==> src/rtl/uart_tx_mmio_pkg.sv <==
// Shared types and register map for the memory-mapped UART transmitter.
package uart_tx_mmio_pkg;

  // Serializer states: one start bit, eight data bits LSB first, one stop bit.
  typedef enum logic [1:0] {
    TX_IDLE  = 2'd0,
    TX_START = 2'd1,
    TX_DATA  = 2'd2,
    TX_STOP  = 2'd3
  } tx_state_t;

  // Word index inside the 16-byte window (addr[3:2]).
  localparam logic [1:0] REG_TXDATA  = 2'd0;
  localparam logic [1:0] REG_STATUS  = 2'd1;
  localparam logic [1:0] REG_BAUDDIV = 2'd2;
  localparam logic [1:0] REG_CTRL    = 2'd3;

  // STATUS bit positions; the FIFO count occupies [15:8].
  localparam int STAT_BUSY  = 0;
  localparam int STAT_FULL  = 1;
  localparam int STAT_EMPTY = 2;
  localparam int STAT_OVF   = 3;

  // A programmed divisor of 0 is treated as 1 so a bit never lasts zero cycles.
  function automatic logic [15:0] eff_div(input logic [15:0] div);
    return (div == 16'd0) ? 16'd1 : div;
  endfunction

endpackage

==> src/rtl/sync_fifo.sv <==
// Single-clock FIFO with count; pushes into a full FIFO are dropped,
// pops from an empty FIFO are ignored. dout shows the head entry.
module sync_fifo #(
  parameter int WIDTH = 8,
  parameter int DEPTH = 16
) (
  input  logic                       clk,
  input  logic                       rst_n,
  input  logic                       push,
  input  logic [WIDTH-1:0]           din,
  input  logic                       pop,
  output logic [WIDTH-1:0]           dout,
  output logic                       full,
  output logic                       empty,
  output logic [$clog2(DEPTH):0]     count
);

  localparam int AW = $clog2(DEPTH);

  logic [WIDTH-1:0] mem [DEPTH];
  logic [AW-1:0]    wr_ptr;
  logic [AW-1:0]    rd_ptr;
  logic             push_ok;
  logic             pop_ok;

  // Full/empty are taken from the pre-edge count, so a push into a full
  // FIFO is lost even when a pop happens on the same edge.
  assign full    = (count == (AW+1)'(DEPTH));
  assign empty   = (count == '0);
  assign push_ok = push && !full;
  assign pop_ok  = pop && !empty;
  assign dout    = mem[rd_ptr];

  // Storage array: written on accepted pushes, no reset needed.
  always_ff @(posedge clk) begin
    if (push_ok) mem[wr_ptr] <= din;
  end

  // Pointers wrap naturally at DEPTH (power of two); count tracks occupancy.
  always_ff @(posedge clk or negedge rst_n) begin
    if (!rst_n) begin
      wr_ptr <= '0;
      rd_ptr <= '0;
      count  <= '0;
    end else begin
      if (push_ok) wr_ptr <= wr_ptr + 1'b1;
      if (pop_ok)  rd_ptr <= rd_ptr + 1'b1;
      if (push_ok && !pop_ok)      count <= count + 1'b1;
      else if (pop_ok && !push_ok) count <= count - 1'b1;
    end
  end

endmodule

==> src/rtl/uart_tx_mmio.sv <==
// Memory-mapped 8N1 UART transmitter on the dmem port. q is zero whenever
// the window is not selected so it can be ORed with the RAM read data.
// Bus: a write happens on the edge where sel and the lane's we bit are high;
// a read returns data on q one cycle after addr, with no side effects.
module uart_tx_mmio
  import uart_tx_mmio_pkg::*;
#(
  parameter logic [31:0] BASE_ADDR   = 32'h0001_0000,
  parameter int          FIFO_DEPTH  = 16,
  parameter logic [15:0] DEFAULT_DIV = 16'd434
) (
  input  logic        clk,
  input  logic        rst_n,
  input  logic [31:0] addr,
  input  logic [31:0] d,
  input  logic [3:0]  we,
  output logic [31:0] q,
  output logic        txd,
  output logic        tx_idle
);

  localparam int CW = $clog2(FIFO_DEPTH) + 1;

  logic          sel;
  logic [1:0]    idx;
  logic          wr_txdata;
  logic          clr_ovf;
  logic          fifo_full;
  logic          fifo_empty;
  logic [CW-1:0] fifo_count;
  logic [7:0]    fifo_dout;
  logic          pop;
  logic          busy;
  logic          ovf;
  logic [15:0]   div;
  logic          en;
  logic [31:0]   rd_data;
  tx_state_t     state;
  logic [15:0]   cnt;
  logic [2:0]    bit_idx;
  logic [7:0]    shreg;
  logic          unused_bits;

  assign sel       = (addr[31:4] == BASE_ADDR[31:4]);
  assign idx       = addr[3:2];
  assign wr_txdata = sel && (idx == REG_TXDATA) && we[0];
  assign clr_ovf   = sel && (idx == REG_STATUS) && we[0] && d[3];
  assign pop       = (state == TX_IDLE) && en && !fifo_empty;
  assign busy      = (state != TX_IDLE);
  assign tx_idle   = fifo_empty && !busy;
  assign unused_bits = ^{addr[1:0], d[31:16]};

  sync_fifo #(
    .WIDTH (8),
    .DEPTH (FIFO_DEPTH)
  ) u_fifo (
    .clk   (clk),
    .rst_n (rst_n),
    .push  (wr_txdata),
    .din   (d[7:0]),
    .pop   (pop),
    .dout  (fifo_dout),
    .full  (fifo_full),
    .empty (fifo_empty),
    .count (fifo_count)
  );

  // Control registers: sticky overflow flag, baud divisor, enable.
  always_ff @(posedge clk or negedge rst_n) begin
    if (!rst_n) begin
      ovf <= 1'b0;
      div <= DEFAULT_DIV;
      en  <= 1'b1;
    end else begin
      if (clr_ovf)                     ovf <= 1'b0;
      else if (wr_txdata && fifo_full) ovf <= 1'b1;
      if (sel && (idx == REG_BAUDDIV)) begin
        if (we[0]) div[7:0]  <= d[7:0];
        if (we[1]) div[15:8] <= d[15:8];
      end
      if (sel && (idx == REG_CTRL) && we[0]) en <= d[0];
    end
  end

  // Read mux for the selected register word.
  always_comb begin
    rd_data = '0;
    case (idx)
      REG_TXDATA: rd_data[31] = fifo_full;
      REG_STATUS: begin
        rd_data[15:8]       = 8'(fifo_count);
        rd_data[STAT_OVF]   = ovf;
        rd_data[STAT_EMPTY] = fifo_empty;
        rd_data[STAT_FULL]  = fifo_full;
        rd_data[STAT_BUSY]  = busy;
      end
      REG_BAUDDIV: rd_data[15:0] = div;
      REG_CTRL:    rd_data[0]    = en;
      default:     rd_data       = '0;
    endcase
  end

  // Registered read data, forced to zero outside the window.
  always_ff @(posedge clk or negedge rst_n) begin
    if (!rst_n) q <= '0;
    else        q <= sel ? rd_data : 32'd0;
  end

  // Serializer: each state/bit lasts eff_div(div) cycles; cnt reloads at
  // every bit start so a divisor change applies from the next bit.
  always_ff @(posedge clk or negedge rst_n) begin
    if (!rst_n) begin
      state   <= TX_IDLE;
      cnt     <= '0;
      bit_idx <= '0;
      shreg   <= '0;
      txd     <= 1'b1;
    end else begin
      case (state)
        TX_IDLE: begin
          if (pop) begin
            shreg <= fifo_dout;
            txd   <= 1'b0;
            cnt   <= eff_div(div) - 16'd1;
            state <= TX_START;
          end
        end
        TX_START: begin
          if (cnt == '0) begin
            txd     <= shreg[0];
            bit_idx <= '0;
            cnt     <= eff_div(div) - 16'd1;
            state   <= TX_DATA;
          end else begin
            cnt <= cnt - 16'd1;
          end
        end
        TX_DATA: begin
          if (cnt == '0) begin
            cnt <= eff_div(div) - 16'd1;
            if (bit_idx == 3'd7) begin
              txd   <= 1'b1;
              state <= TX_STOP;
            end else begin
              bit_idx <= bit_idx + 3'd1;
              shreg   <= shreg >> 1;
              txd     <= shreg[1];
            end
          end else begin
            cnt <= cnt - 16'd1;
          end
        end
        TX_STOP: begin
          if (cnt == '0) state <= TX_IDLE;
          else           cnt   <= cnt - 16'd1;
        end
        default: state <= TX_IDLE;
      endcase
    end
  end

endmodule
==> config.mk <==
export PLATFORM = ihp-sg13g2
export DESIGN_NAME = uart_tx_mmio
export DESIGN_NICKNAME = d
export VERILOG_FILES = /design/src/rtl/uart_tx_mmio_pkg.sv /design/src/rtl/sync_fifo.sv /design/src/rtl/uart_tx_mmio.sv
export SDC_FILE = /design/constraint.sdc
export NUM_CORES = 1
export LEC_CHECK = 0
export BUFFER_PORTS_ARGS = -buffer_cell sg13g2_buf_1
export CAP_MARGIN = 20
export CORE_ASPECT_RATIO = 0.7
export CORE_MARGIN = 30
export CORE_UTILIZATION = 35
export CTS_BUF_LIST = sg13g2_buf_2
export DETAILED_ROUTE_END_ITERATION = 12
export GPL_TIMING_DRIVEN = 0
export SETUP_SLACK_MARGIN = 0.5
export SKIP_LAST_GASP = 1
export SLEW_MARGIN = 0
export SYNTH_ARGS = -nofsm -noshare
export SYNTH_HDL_FRONTEND = slang
export SYNTH_SLANG_ARGS = --single-unit
==> constraint.sdc <==
create_clock -name clk -period 2.1 [get_ports clk]
set_input_delay 0.315 -clock clk [delete_from_list [all_inputs] [get_ports clk]]
set_output_delay 0.315 -clock clk [all_outputs]
set_load 0.005 [all_outputs]
==> results of run 1 <==
## what timing repair did
item	CTS	global route
setup buffers	13	29
cloned	0	0
hold endpoints to repair	0	8
resized for setup	74	49
pin swaps	8	11
setup endpoints to repair	157	146
hold buffers	0	8
## flip-flops by register name, summed over array words and instances, names as in the netlist
name / cells
bit_idx: 3
shreg: 8
u_fifo.wr_ptr: 4
txd: 1
u_fifo.rd_ptr: 4
u_fifo.count: 5
u_fifo.mem: 128
state: 2
q: 17
cnt: 16
en: 1
ovf: 1
div: 16
## through the flow
stage	area (um^2)	utilization [%]	hold slack [ns]	setup WS (ns)
final	22570	42.28	0.09658	0.5101
after detailed placement	20830	39.01	0.2767	-0.2527
after global placement	20330	38.08	0.2714	-0.3774
after global routing	22570	42.28	0.03163	0.4230
after floorplan	19910	-	0.2591	0.5362
after CTS	21910	41.03	0.01501	0.4951
## worst max-delay path, cell delays in order, from the launching register on
cell	delay (ns)
sg13g2_dfrbpq_1	0.20
sg13g2_buf_8	0.08
sg13g2_nor4_2	0.21
sg13g2_and2_2	0.17
sg13g2_buf_8	0.08
sg13g2_nand3_1	0.07
sg13g2_buf_2	0.11
sg13g2_a22oi_1	0.15
sg13g2_buf_2	0.15
sg13g2_buf_8	0.10
sg13g2_o21ai_1	0.10
sg13g2_nand2_1	0.06
## layer usage
metal   routed length (um)  track usage (%)  share of wire (%)
Metal4                 794                0                1.9
Metal3               20780            11.61                 50
Metal5                   0                0                  0
Metal2               19870            13.07                 48
## power by group
group	switching (mW)	internal, mW	total, mW
clock	1.01	0.581	1.60
combinational	0.108	0.0386	0.147
sequential	0.00000177	5.24	5.24
total	1.12	5.86	6.98
## area by class of cell
type                       instances  area share, %
clock inverter                    30         0.7716
timing repair buffer             177          7.741
multi-input combinational        571          34.33
sequential                       206          44.72
inverter                          36         0.8761
clock buffer                      57          2.291
buffer                           105          4.670
tie                              143          4.598
## path summary, 6_finish.rpt
kind	end	cells after the start
max in group asynchronous	u_fifo.wr_ptr[2]$_DFFE_PN0P_	5
min in group asynchronous	q[15]$_DFF_PN0_	2
setup / recovery	cnt[5]$_DFFE_PN0P_	11
hold reg to reg	u_fifo.mem[0][0]$_DFFE_PP_	2
setup reg to reg	cnt[5]$_DFFE_PN0P_	11
hold / removal	u_fifo.mem[12][3]$_DFFE_PP_	2
## Yosys cell counts, types with 4 or more instances
| master | number |
|---|---|
| sg13g2_a21o_1 | 8 |
| sg13g2_a21oi_1 | 48 |
| sg13g2_a221oi_1 | 6 |
| sg13g2_a22oi_1 | 24 |
| sg13g2_and2_1 | 10 |
| sg13g2_and3_1 | 4 |
| sg13g2_buf_1 | 74 |
| sg13g2_buf_2 | 16 |
| sg13g2_buf_4 | 14 |
| sg13g2_dfrbpq_1 | 206 |
| sg13g2_inv_1 | 36 |
| sg13g2_mux2_1 | 135 |
| sg13g2_mux4_1 | 34 |
| sg13g2_nand2_1 | 65 |
| sg13g2_nand2b_1 | 12 |
| sg13g2_nand3_1 | 31 |
| sg13g2_nand4_1 | 13 |
| sg13g2_nor2_1 | 34 |
| sg13g2_nor2b_1 | 20 |
| sg13g2_nor3_1 | 13 |
| sg13g2_nor4_1 | 8 |
| sg13g2_nor4_2 | 10 |
| sg13g2_o21ai_1 | 57 |
| sg13g2_or2_1 | 4 |
| sg13g2_or3_1 | 5 |
| sg13g2_or4_1 | 5 |
| sg13g2_xnor2_1 | 14 |
| sg13g2_xor2_1 | 5 |
## kinds of logic after synthesis
kind of cell           synth area share, %
XOR/XNOR                             1.461
buffers and inverters                5.852
multiplexers                         19.83
AND/OR/NAND/NOR                      11.83
AO/OA/AOI/OAI                        7.500
flip-flops                           53.45
other                              0.07688
==> flow_summary_export.csv, run 1 <==
group,metric,value,unit
status,outcome,"completed",
cells_and_area,final-instance-count-excl-fill,1325,
cells_and_area,layout_commonest_cell,"sg13g2_dfrbpq_1",
drt,firstDrtPassIters,4,
die,dieWidth,337.6,um
die,die_boundary_height,254.3,um
logic_synthesis,synth_area_per_cell,20.52,um^2
die,coreArea,53390,um^2
grt,grt_use_total,6.152,%
setup_path,startpoint_type,"register",
timing,timing.clock.skew,0.02889,ns
logic_synthesis,synth_top_cell_by_area,"sg13g2_dfrbpq_1",
logic_synthesis,seq_area_frac_synth,53.45,%
power,powerDensity,309.4,nW/um^2
timing,fmax,0.6290,GHz
drt,avgViaCountPerCell,5.923,
logic_synthesis,yosys_warnings,1,
cells_and_area,n_antenna_cell,0,
timing,hold_viol_final,0,
setup_path,cp_data_arrival_time,1.90,ns
logic_synthesis,ys_types,37,
cts,clockRootBuffer,"sg13g2_buf_2",
drt,via_count,7848,
timing,final.period_utilization,75.71,%
drt,postRouteAntennaNets,0,
grt,maximum_number_of_pins_on_one_net_before_global_route_repair,9,
logic_synthesis,synth_seq_cells,206,
die,floorplan.initialDensity,35.37,%
grt,grt_antenna_before_repair,1,
timing,rsz0062_at_grt,"yes",
cts,cts_inserted_buffers,57,
cells_and_area,final_nets,1367,
timing,max_fanout_violation_count,0,
die,fp.dieArea,85870,um^2
cts,worst_setup_hold_path_clk_slew,0.06,ns
cells_and_area,nFillCells,3199,
cells_and_area,most-common-layout-cells,"204 x sg13g2_dfrbpq_1, 190 x sg13g2_buf_1, 135 x sg13g2_mux2_1, 128 x sg13g2_tiehi, 86 x sg13g2_buf_2",
place,detailed_place_hpwl,30.93,mm
die,n_tap_cell,0,
setup_path,crit_fanout,8,
place,port_buffers,59,
logic_synthesis,mappedNetlistArea,18880,um^2
grt,overflow,0,
cts,max-clock-path-buffers,3,
timing,slew_headroom,87.98,%
drt,count_of_unresolved_drc_violations_after_routing,0,
timing,tns,0,ns
timing,slew_viol_final,0,
power,worst_ir_drop_vdd,5523,uV
flow_run,maxCapViolations,0,
logic_synthesis,synth_top_cell_area_share,53.45,%
drt,routed_len_inst,31.27,um
drt,routed_wl,41.44,mm
place,placed_cell_count,1188,
setup_path,crit-reg2reg-launch,"cnt[0]$_DFFE_PN0P_",
power,cellLeakagePower,2037,nW
setup_path,required,2.41,ns
setup_path,classification_of_the_worst_setup_path,"register to register",
die,ios,104,
cells_and_area,multi_input_area,7749,um^2
logic_synthesis,postSynthCellCount,920,
setup_path,ff2ff_setup_slack,0.51,ns
cts,cts_sinks,206,
logic_synthesis,post_synth_main_area_contributors,"sg13g2_dfrbpq_1 53%, sg13g2_mux2_1 13%, sg13g2_mux4_1 6.9%",
power,design_power_total,6.984,mW
cells_and_area,post_route_cells_drive_above_1_share,13.13,%
die,fp-row-count,51,
cts,tritoncts_clock_tree,"done",
logic_synthesis,yosys_most_used_dff,"sg13g2_dfrbpq_1",
grt,grt_pass1_wl,60.98,mm
hold_path,hold_path.startpoint,"d[3]",
hold_path,holdCritPathClass,"primary input to register",
drt,drtIter0Drc,345,
setup_path,crit_path_end_kind,"register",
grt,number_of_global_route_vias_before_repair,8361,
place,place.gp.congestion,0.4881,
setup_path,crit_path_start,"cnt[0]$_DFFE_PN0P_",
cells_and_area,ff_latch_area,10100,um^2
cts,clkLatencyLatePin,0.45,ns
timing,tightest_slew,0.3013,ns
timing,setup_viol,0,
cts,clock_tree.htree_level_count,3,
timing,final_period_minus_worst_setup_slack,1.590,ns
cells_and_area,area_growth,19.54,%
Note: power is estimated with default switching activity, not from simulation.
==> run 2, diff against run 1 <==
clock period = 1.6 ns   (was 2.1 ns; I/O delays follow)
==> flow_summary_export.csv, run 2 (synthesis gave the netlist of run 1 again) <==
group,metric,value,unit
status,outcome,"completed",
cells_and_area,top_regs,"u_fifo.mem: 128 flops, q: 17 flops",
grt,maximum_number_of_pins_on_one_net_before_global_route_repair,9,
cts,tritoncts_clock_tree,"done",
power,p_switching,1.485,mW
timing,fmax,0.6598,GHz
grt,number_of_global_route_vias_before_repair,8800,
drt,via_count,8425,
timing,slew_viol_final,0,
grt,grt_pass1_wl,66.22,mm
die,floorplan.initialDensity,35.37,%
cells_and_area,ff_latch_area,10110,um^2
drt,avgViaCountPerCell,6.039,
cells_and_area,area_growth,31.83,%
grt,overflow,0,
setup_path,classification_of_the_worst_setup_path,"register to register",
die,fp-row-count,51,
cells_and_area,final_cell_area,24890,um^2
timing,timing.clock.skew,0.03908,ns
cells_and_area,post_route_cells_drive_above_1_share,22.29,%
place,placed_cell_count,1188,
setup_path,crit_fanout,8,
power,worst_ir_drop_vdd,3564,uV
timing,max_fanout_violation_count,0,
setup_path,crit_path_end_kind,"register",
timing,hold_viol_final,0,
timing,fin_hold_ws,0.05878,ns
power,cellLeakagePower,1959,nW
power,design_power_total,9.202,mW
power,power_switching_share,16.13,%
place,pre_cts_ws,-0.6151,ns
timing,min_setup_slack_post_route,0.08448,ns
cts,cts_sinks,206,
timing,tightest_slew,0.4135,ns
grt,grt_antenna_before_repair,1,
drt,postRouteAntennaNets,0,
cells_and_area,multi_input_area,7971,um^2
cells_and_area,n_antenna_cell,0,
drt,firstDrtPassIters,4,
drt,drtIter0Drc,519,
die,n_tap_cell,0,
cts,clock_tree.htree_level_count,3,
die,ios,104,
cts,cts_inserted_buffers,55,
timing,final_period_minus_worst_setup_slack,1.516,ns
place,port_buffers,59,
setup_path,cp_data_arrival_time,1.85,ns
die,fp.dieArea,85870,um^2
place,detailed_place_hpwl,32.59,mm
cells_and_area,most-common-layout-cells,"196 x sg13g2_dfrbpq_1, 182 x sg13g2_buf_1, 135 x sg13g2_mux2_1, 128 x sg13g2_tiehi, 105 x sg13g2_buf_2",
cells_and_area,final-instance-count-excl-fill,1395,
drt,routed_len_inst,32.51,um
power,comb_power_share,2.3,%
timing,tns,0,ns
timing,final.period_utilization,94.72,%
cells_and_area,layout_commonest_cell,"sg13g2_dfrbpq_1",
power,powerDensity,369.7,nW/um^2
cts,clockRootBuffer,"sg13g2_buf_2",
power,power_frac_clock,23.0,%
timing,slew_headroom,83.51,%
die,coreArea,53390,um^2
cells_and_area,nFillCells,2989,
cts,clkLatencyLatePin,0.47,ns
timing,rsz0062_at_grt,"yes",
timing,setup_viol,0,
grt,grt_use_total,6.703,%
cts,worst_setup_hold_path_clk_slew,0.07,ns
setup_path,required,1.93,ns
power,p_int,7.716,mW
cells_and_area,registers.top_by_ff_count,"u_fifo.mem",
cells_and_area,largest_register_ff_count,128,
die,die_boundary_height,254.3,um
cells_and_area,final_nets,1437,
setup_path,startpoint_type,"register",
place,placed_area,21020,um^2
power,pwr-share-seq,74.7,%
flow_run,maxCapViolations,0,
cells_and_area,fin_util,46.62,%
drt,count_of_unresolved_drc_violations_after_routing,0,
die,dieWidth,337.6,um
cts,max-clock-path-buffers,3,
drt,routed_wl,45.35,mm
hold_path,holdCritPathClass,"primary input to register",
place,place.gp.congestion,0.5135,
==> run 2: changes by cell type in the layout (fill, tap and decap cells not counted), sizes merged <==
cell	delta
buf	+68
dlygate4sd3	+6
inv	-4
==> run 2: path summary, 6_finish.rpt <==
kind                                        startpoint                      endpoint  slack [ns]  cells past startpoint
max                        u_fifo.count[0]$_DFFE_PN0P_   u_fifo.mem[10][5]$_DFFE_PP_        0.08                     12
min                                               d[3]               ovf$_DFFE_PN0P_        0.06                      4
max reg2reg                u_fifo.count[0]$_DFFE_PN0P_   u_fifo.mem[10][5]$_DFFE_PP_        0.08                     12
min reg2reg                 u_fifo.mem[2][0]$_DFFE_PP_    u_fifo.mem[2][0]$_DFFE_PP_        0.30                      2
max in group asynchronous                        rst_n  u_fifo.rd_ptr[3]$_DFFE_PN0P_        0.77                      4
min in group asynchronous                        rst_n          state[0]$_DFFE_PN0P_        0.18                      2
==> run 2: timing repair <==
action                                  4_1_cts  5_1_grt
hold endpoints to repair                      9        5
resized for setup                           260       52
pin swaps                                    48       40
endpoints found under the setup margin      193      198
hold buffers                                 10        4
setup buffers                                88       20
==> run 2: critical path, stage by stage (launching register included) <==
cell and delay [ns]:
sg13g2_dfrbpq_1 0.21, sg13g2_buf_8 0.08, sg13g2_buf_8 0.06, sg13g2_nor4_2 0.04
sg13g2_a21o_1 0.14, sg13g2_nor4_2 0.15, sg13g2_buf_2 0.13, sg13g2_buf_8 0.08
sg13g2_buf_16 0.07, sg13g2_nand3_1 0.09, sg13g2_buf_4 0.13, sg13g2_buf_16 0.09
sg13g2_mux2_1 0.13
==> run 2: power groups by stage <==
stage / clock, mW / sequential (mW) / combinational, mW
floorplan: 0 / 7.00 / 0.0753
global placement: 0 / 7.01 / 0.154
detailed placement: 0 / 7.00 / 0.173
CTS: 2.09 / 6.88 / 0.196
global route: 2.33 / 6.86 / 0.235
finish: 2.12 / 6.87 / 0.210
==> run 2: layout make-up <==
class / count / share of cell area [%]
Tie cell: 143 / 4.169
Buffer: 105 / 4.971
Timing Repair Buffer: 249 / 14.66
Multi-Input combinational cell: 571 / 32.02
Inverter: 36 / 0.8236
Clock buffer: 59 / 2.150
Clock inverter: 26 / 0.5977
Sequential cell: 206 / 40.61
==> run 2: metal layers <==
layer	up-vias	global-route usage (%)	wire length [um]
Metal5	-	0	21
Metal4	2	0.1028	1322
Metal3	225	12.71	23100
Metal2	3971	14.07	20910
Metal1	4227	-	-
==> run 3, diff against run 2 <==
CTS_CLUSTER_DIAMETER = 150   (was default)
SETUP_SLACK_MARGIN = 0.2   (was 0.5)
==> flow_summary_export.csv, run 3 (synthesis gave the netlist of run 1 again) <==
group,metric,value,unit
die,n_tap_cell,0,
grt,grt_pass1_wl,61.41,mm
grt,grt_use_total,6.144,%
cells_and_area,final-instance-count-excl-fill,1315,
setup_path,cp.buffers_inverters,5,
cts,cts_sinks,206,
cells_and_area,top_regs,"u_fifo.mem: 128 flops, q: 17 flops",
setup_path,required,1.89,ns
cells_and_area,n_antenna_cell,0,
die,floorplan.initialDensity,35.37,%
cells_and_area,largest_register_ff_count,128,
die,die_boundary_height,254.3,um
drt,count_of_unresolved_drc_violations_after_routing,0,
drt,firstDrtPassIters,5,
grt,number_of_global_route_vias_before_repair,8346,
drt,routed_len_inst,31.72,um
grt,grt_antenna_before_repair,1,
flow_run,maxCapViolations,0,
setup_path,cp_data_arrival_time,1.85,ns
drt,detail_route_metal3_wl,20.97,mm
die,dieWidth,337.6,um
cts,max-clock-path-buffers,3,
timing,min_setup_slack_post_route,0.04170,ns
drt,avgViaCountPerCell,6.008,
timing,fmax,0.6417,GHz
setup_path,crit_chain,"nor4_2, and4_1, buf_8, nand3_1, buf_2, a22oi_1, buf_1, buf_1, buf_2, a22oi_1, o21ai_1",
drt,via_count,7901,
timing,setup_viol,0,
timing,slew_viol_final,0,
place,placed_area,20860,um^2
drt,postRouteAntennaNets,0,
power,comb_power_share,2.3,%
setup_path,cp_slowest_stage_delay,0.22,ns
place,place.gp.congestion,0.5241,
cells_and_area,registers.top_by_ff_count,"u_fifo.mem",
power,powerDensity,363.8,nW/um^2
die,fp-row-count,51,
timing,tns,0,ns
power,p_switching,1.264,mW
die,fp.dieArea,85870,um^2
timing,slew_headroom,87.96,%
cts,clock_tree.htree_level_count,2,
drt,highest-signal-layer,"Metal5",
setup_path,slowest_stage,"sg13g2_dfrbpq_2",
drt,routed-wl-metal4,881,um
place,detailed_place_hpwl,30.82,mm
setup_path,crit_path_end_kind,"register",
cts,cts_inserted_buffers,31,
die,coreArea,53390,um^2
place,pre_cts_ws,-0.7097,ns
power,p_int,7.286,mW
timing,final.period_utilization,97.39,%
status,outcome,"completed",
hold_path,hold_path.startpoint,"d[3]",
power,pwr-share-seq,79.7,%
setup_path,path_delay_family,"simple AND/OR/NAND/NOR gates",
grt,overflow,0,
setup_path,crit-reg2reg-launch,"cnt[10]$_DFFE_PN0P_",
setup_path,crit_fanout,4,
power,worst_ir_drop_vdd,4986,uV
hold_path,holdCritPathClass,"primary input to register",
cells_and_area,post_route_cells_drive_above_1_share,16.12,%
place,placed_cell_count,1189,
cells_and_area,area_growth,24.48,%
setup_path,classification_of_the_worst_setup_path,"register to register",
timing,final_period_minus_worst_setup_slack,1.558,ns
cells_and_area,final_cell_area,23510,um^2
power,cellLeakagePower,2012,nW
die,ios,104,
power,power_switching_share,14.78,%
cts,tritoncts_clock_tree,"done",
timing,hold_viol_final,0,
cts,worst_setup_hold_path_clk_slew,0.10,ns
setup_path,startpoint_type,"register",
place,port_buffers,59,
power,power_frac_clock,18.0,%
drt,routed_wl,41.71,mm
timing,tightest_slew,0.3018,ns
setup_path,crit_path_start,"cnt[10]$_DFFE_PN0P_",
cts,clkLatencyLatePin,0.45,ns
grt,maximum_number_of_pins_on_one_net_before_global_route_repair,9,
cells_and_area,final_nets,1384,
timing,timing.clock.skew,0.04390,ns
cells_and_area,layout_commonest_cell,"sg13g2_buf_1",
drt,drtIter0Drc,347,
cts,clockRootBuffer,"sg13g2_buf_2",
cells_and_area,most-common-layout-cells,"203 x sg13g2_buf_1, 198 x sg13g2_dfrbpq_1, 134 x sg13g2_mux2_1, 128 x sg13g2_tiehi, 68 x sg13g2_buf_2",
timing,max_fanout_violation_count,0,
timing,rsz0062_at_grt,"yes",
drt,metal2_layer_wirelength_in_the_final_routing,19.75,mm
power,design_power_total,8.552,mW
-- run 3: repair_timing --
item / in CTS / in global routing
setup endpoints to repair: 169 / 164
resized for setup: 189 / 52
pin swaps: 28 / 24
gates cloned: 0 / 0
hold buffers: 9 / 0
setup buffers: 56 / 27
endpoints found under the hold margin: 9 / 0
-- run 3: through the flow --
stage               utilization [%]  hold slack (ns)
floorplan                         -           0.2591
global placement              38.13           0.2732
detailed placement            39.07           0.2784
CTS                           43.06          0.02569
global route                  44.02         0.005669
finish                        44.02          0.02877
-- run 3: layout make-up --
type / instances / area [um^2]
clock inverters: 1 / 7.258
flip-flops and latches: 206 / 10110
tie cells: 143 / 1038
repair buffers: 220 / 2854
inverters: 36 / 196.0
clock buffers: 33 / 299.4
fillers: 3103 / 29890
plain buffers: 105 / 1116
multi-input cells: 571 / 7889
-- run 3: worst reg2reg max path, stage delays in order (launching register included) --
cell             delay, ns
sg13g2_dfrbpq_2       0.22
sg13g2_nor4_2         0.16
sg13g2_and4_1         0.22
sg13g2_buf_8          0.09
sg13g2_nand3_1        0.10
sg13g2_buf_2          0.11
sg13g2_a22oi_1        0.12
sg13g2_buf_1          0.10
sg13g2_buf_1          0.07
sg13g2_buf_2          0.08
sg13g2_a22oi_1        0.09
sg13g2_o21ai_1        0.06
-- run 3: worst paths after layout --
kind / endpoint / slack [ns] / cells after the start
max: cnt[3]$_DFFE_PN0P_ / 0.04 / 11
min: u_fifo.mem[12][3]$_DFFE_PP_ / 0.03 / 2
max reg2reg: cnt[3]$_DFFE_PN0P_ / 0.04 / 11
min reg2reg: u_fifo.mem[2][0]$_DFFE_PP_ / 0.30 / 2
max in group asynchronous: u_fifo.count[2]$_DFFE_PN0P_ / 0.61 / 5
min in group asynchronous: div[3]$_DFFE_PN0P_ / 0.32 / 3
-- run 3: per-layer routing --
layer / track usage, % / up-vias
Metal1: - / 4085
Metal2: 12.93 / 3664
Metal3: 11.60 / 148
Metal4: 0.06852 / 4
Metal5: 0.04796 / -
-- run 3: power groups by stage --
stage	Combinational [mW]	Sequential, mW	Clock (mW)
6_report	0.199	6.82	1.54
3_3_place_gp	0.155	7.01	0
5_1_grt	0.224	6.80	1.72
3_5_place_dp	0.175	7.00	0
2_1_floorplan	0.0752	7.00	0
4_1_cts	0.190	6.81	1.54
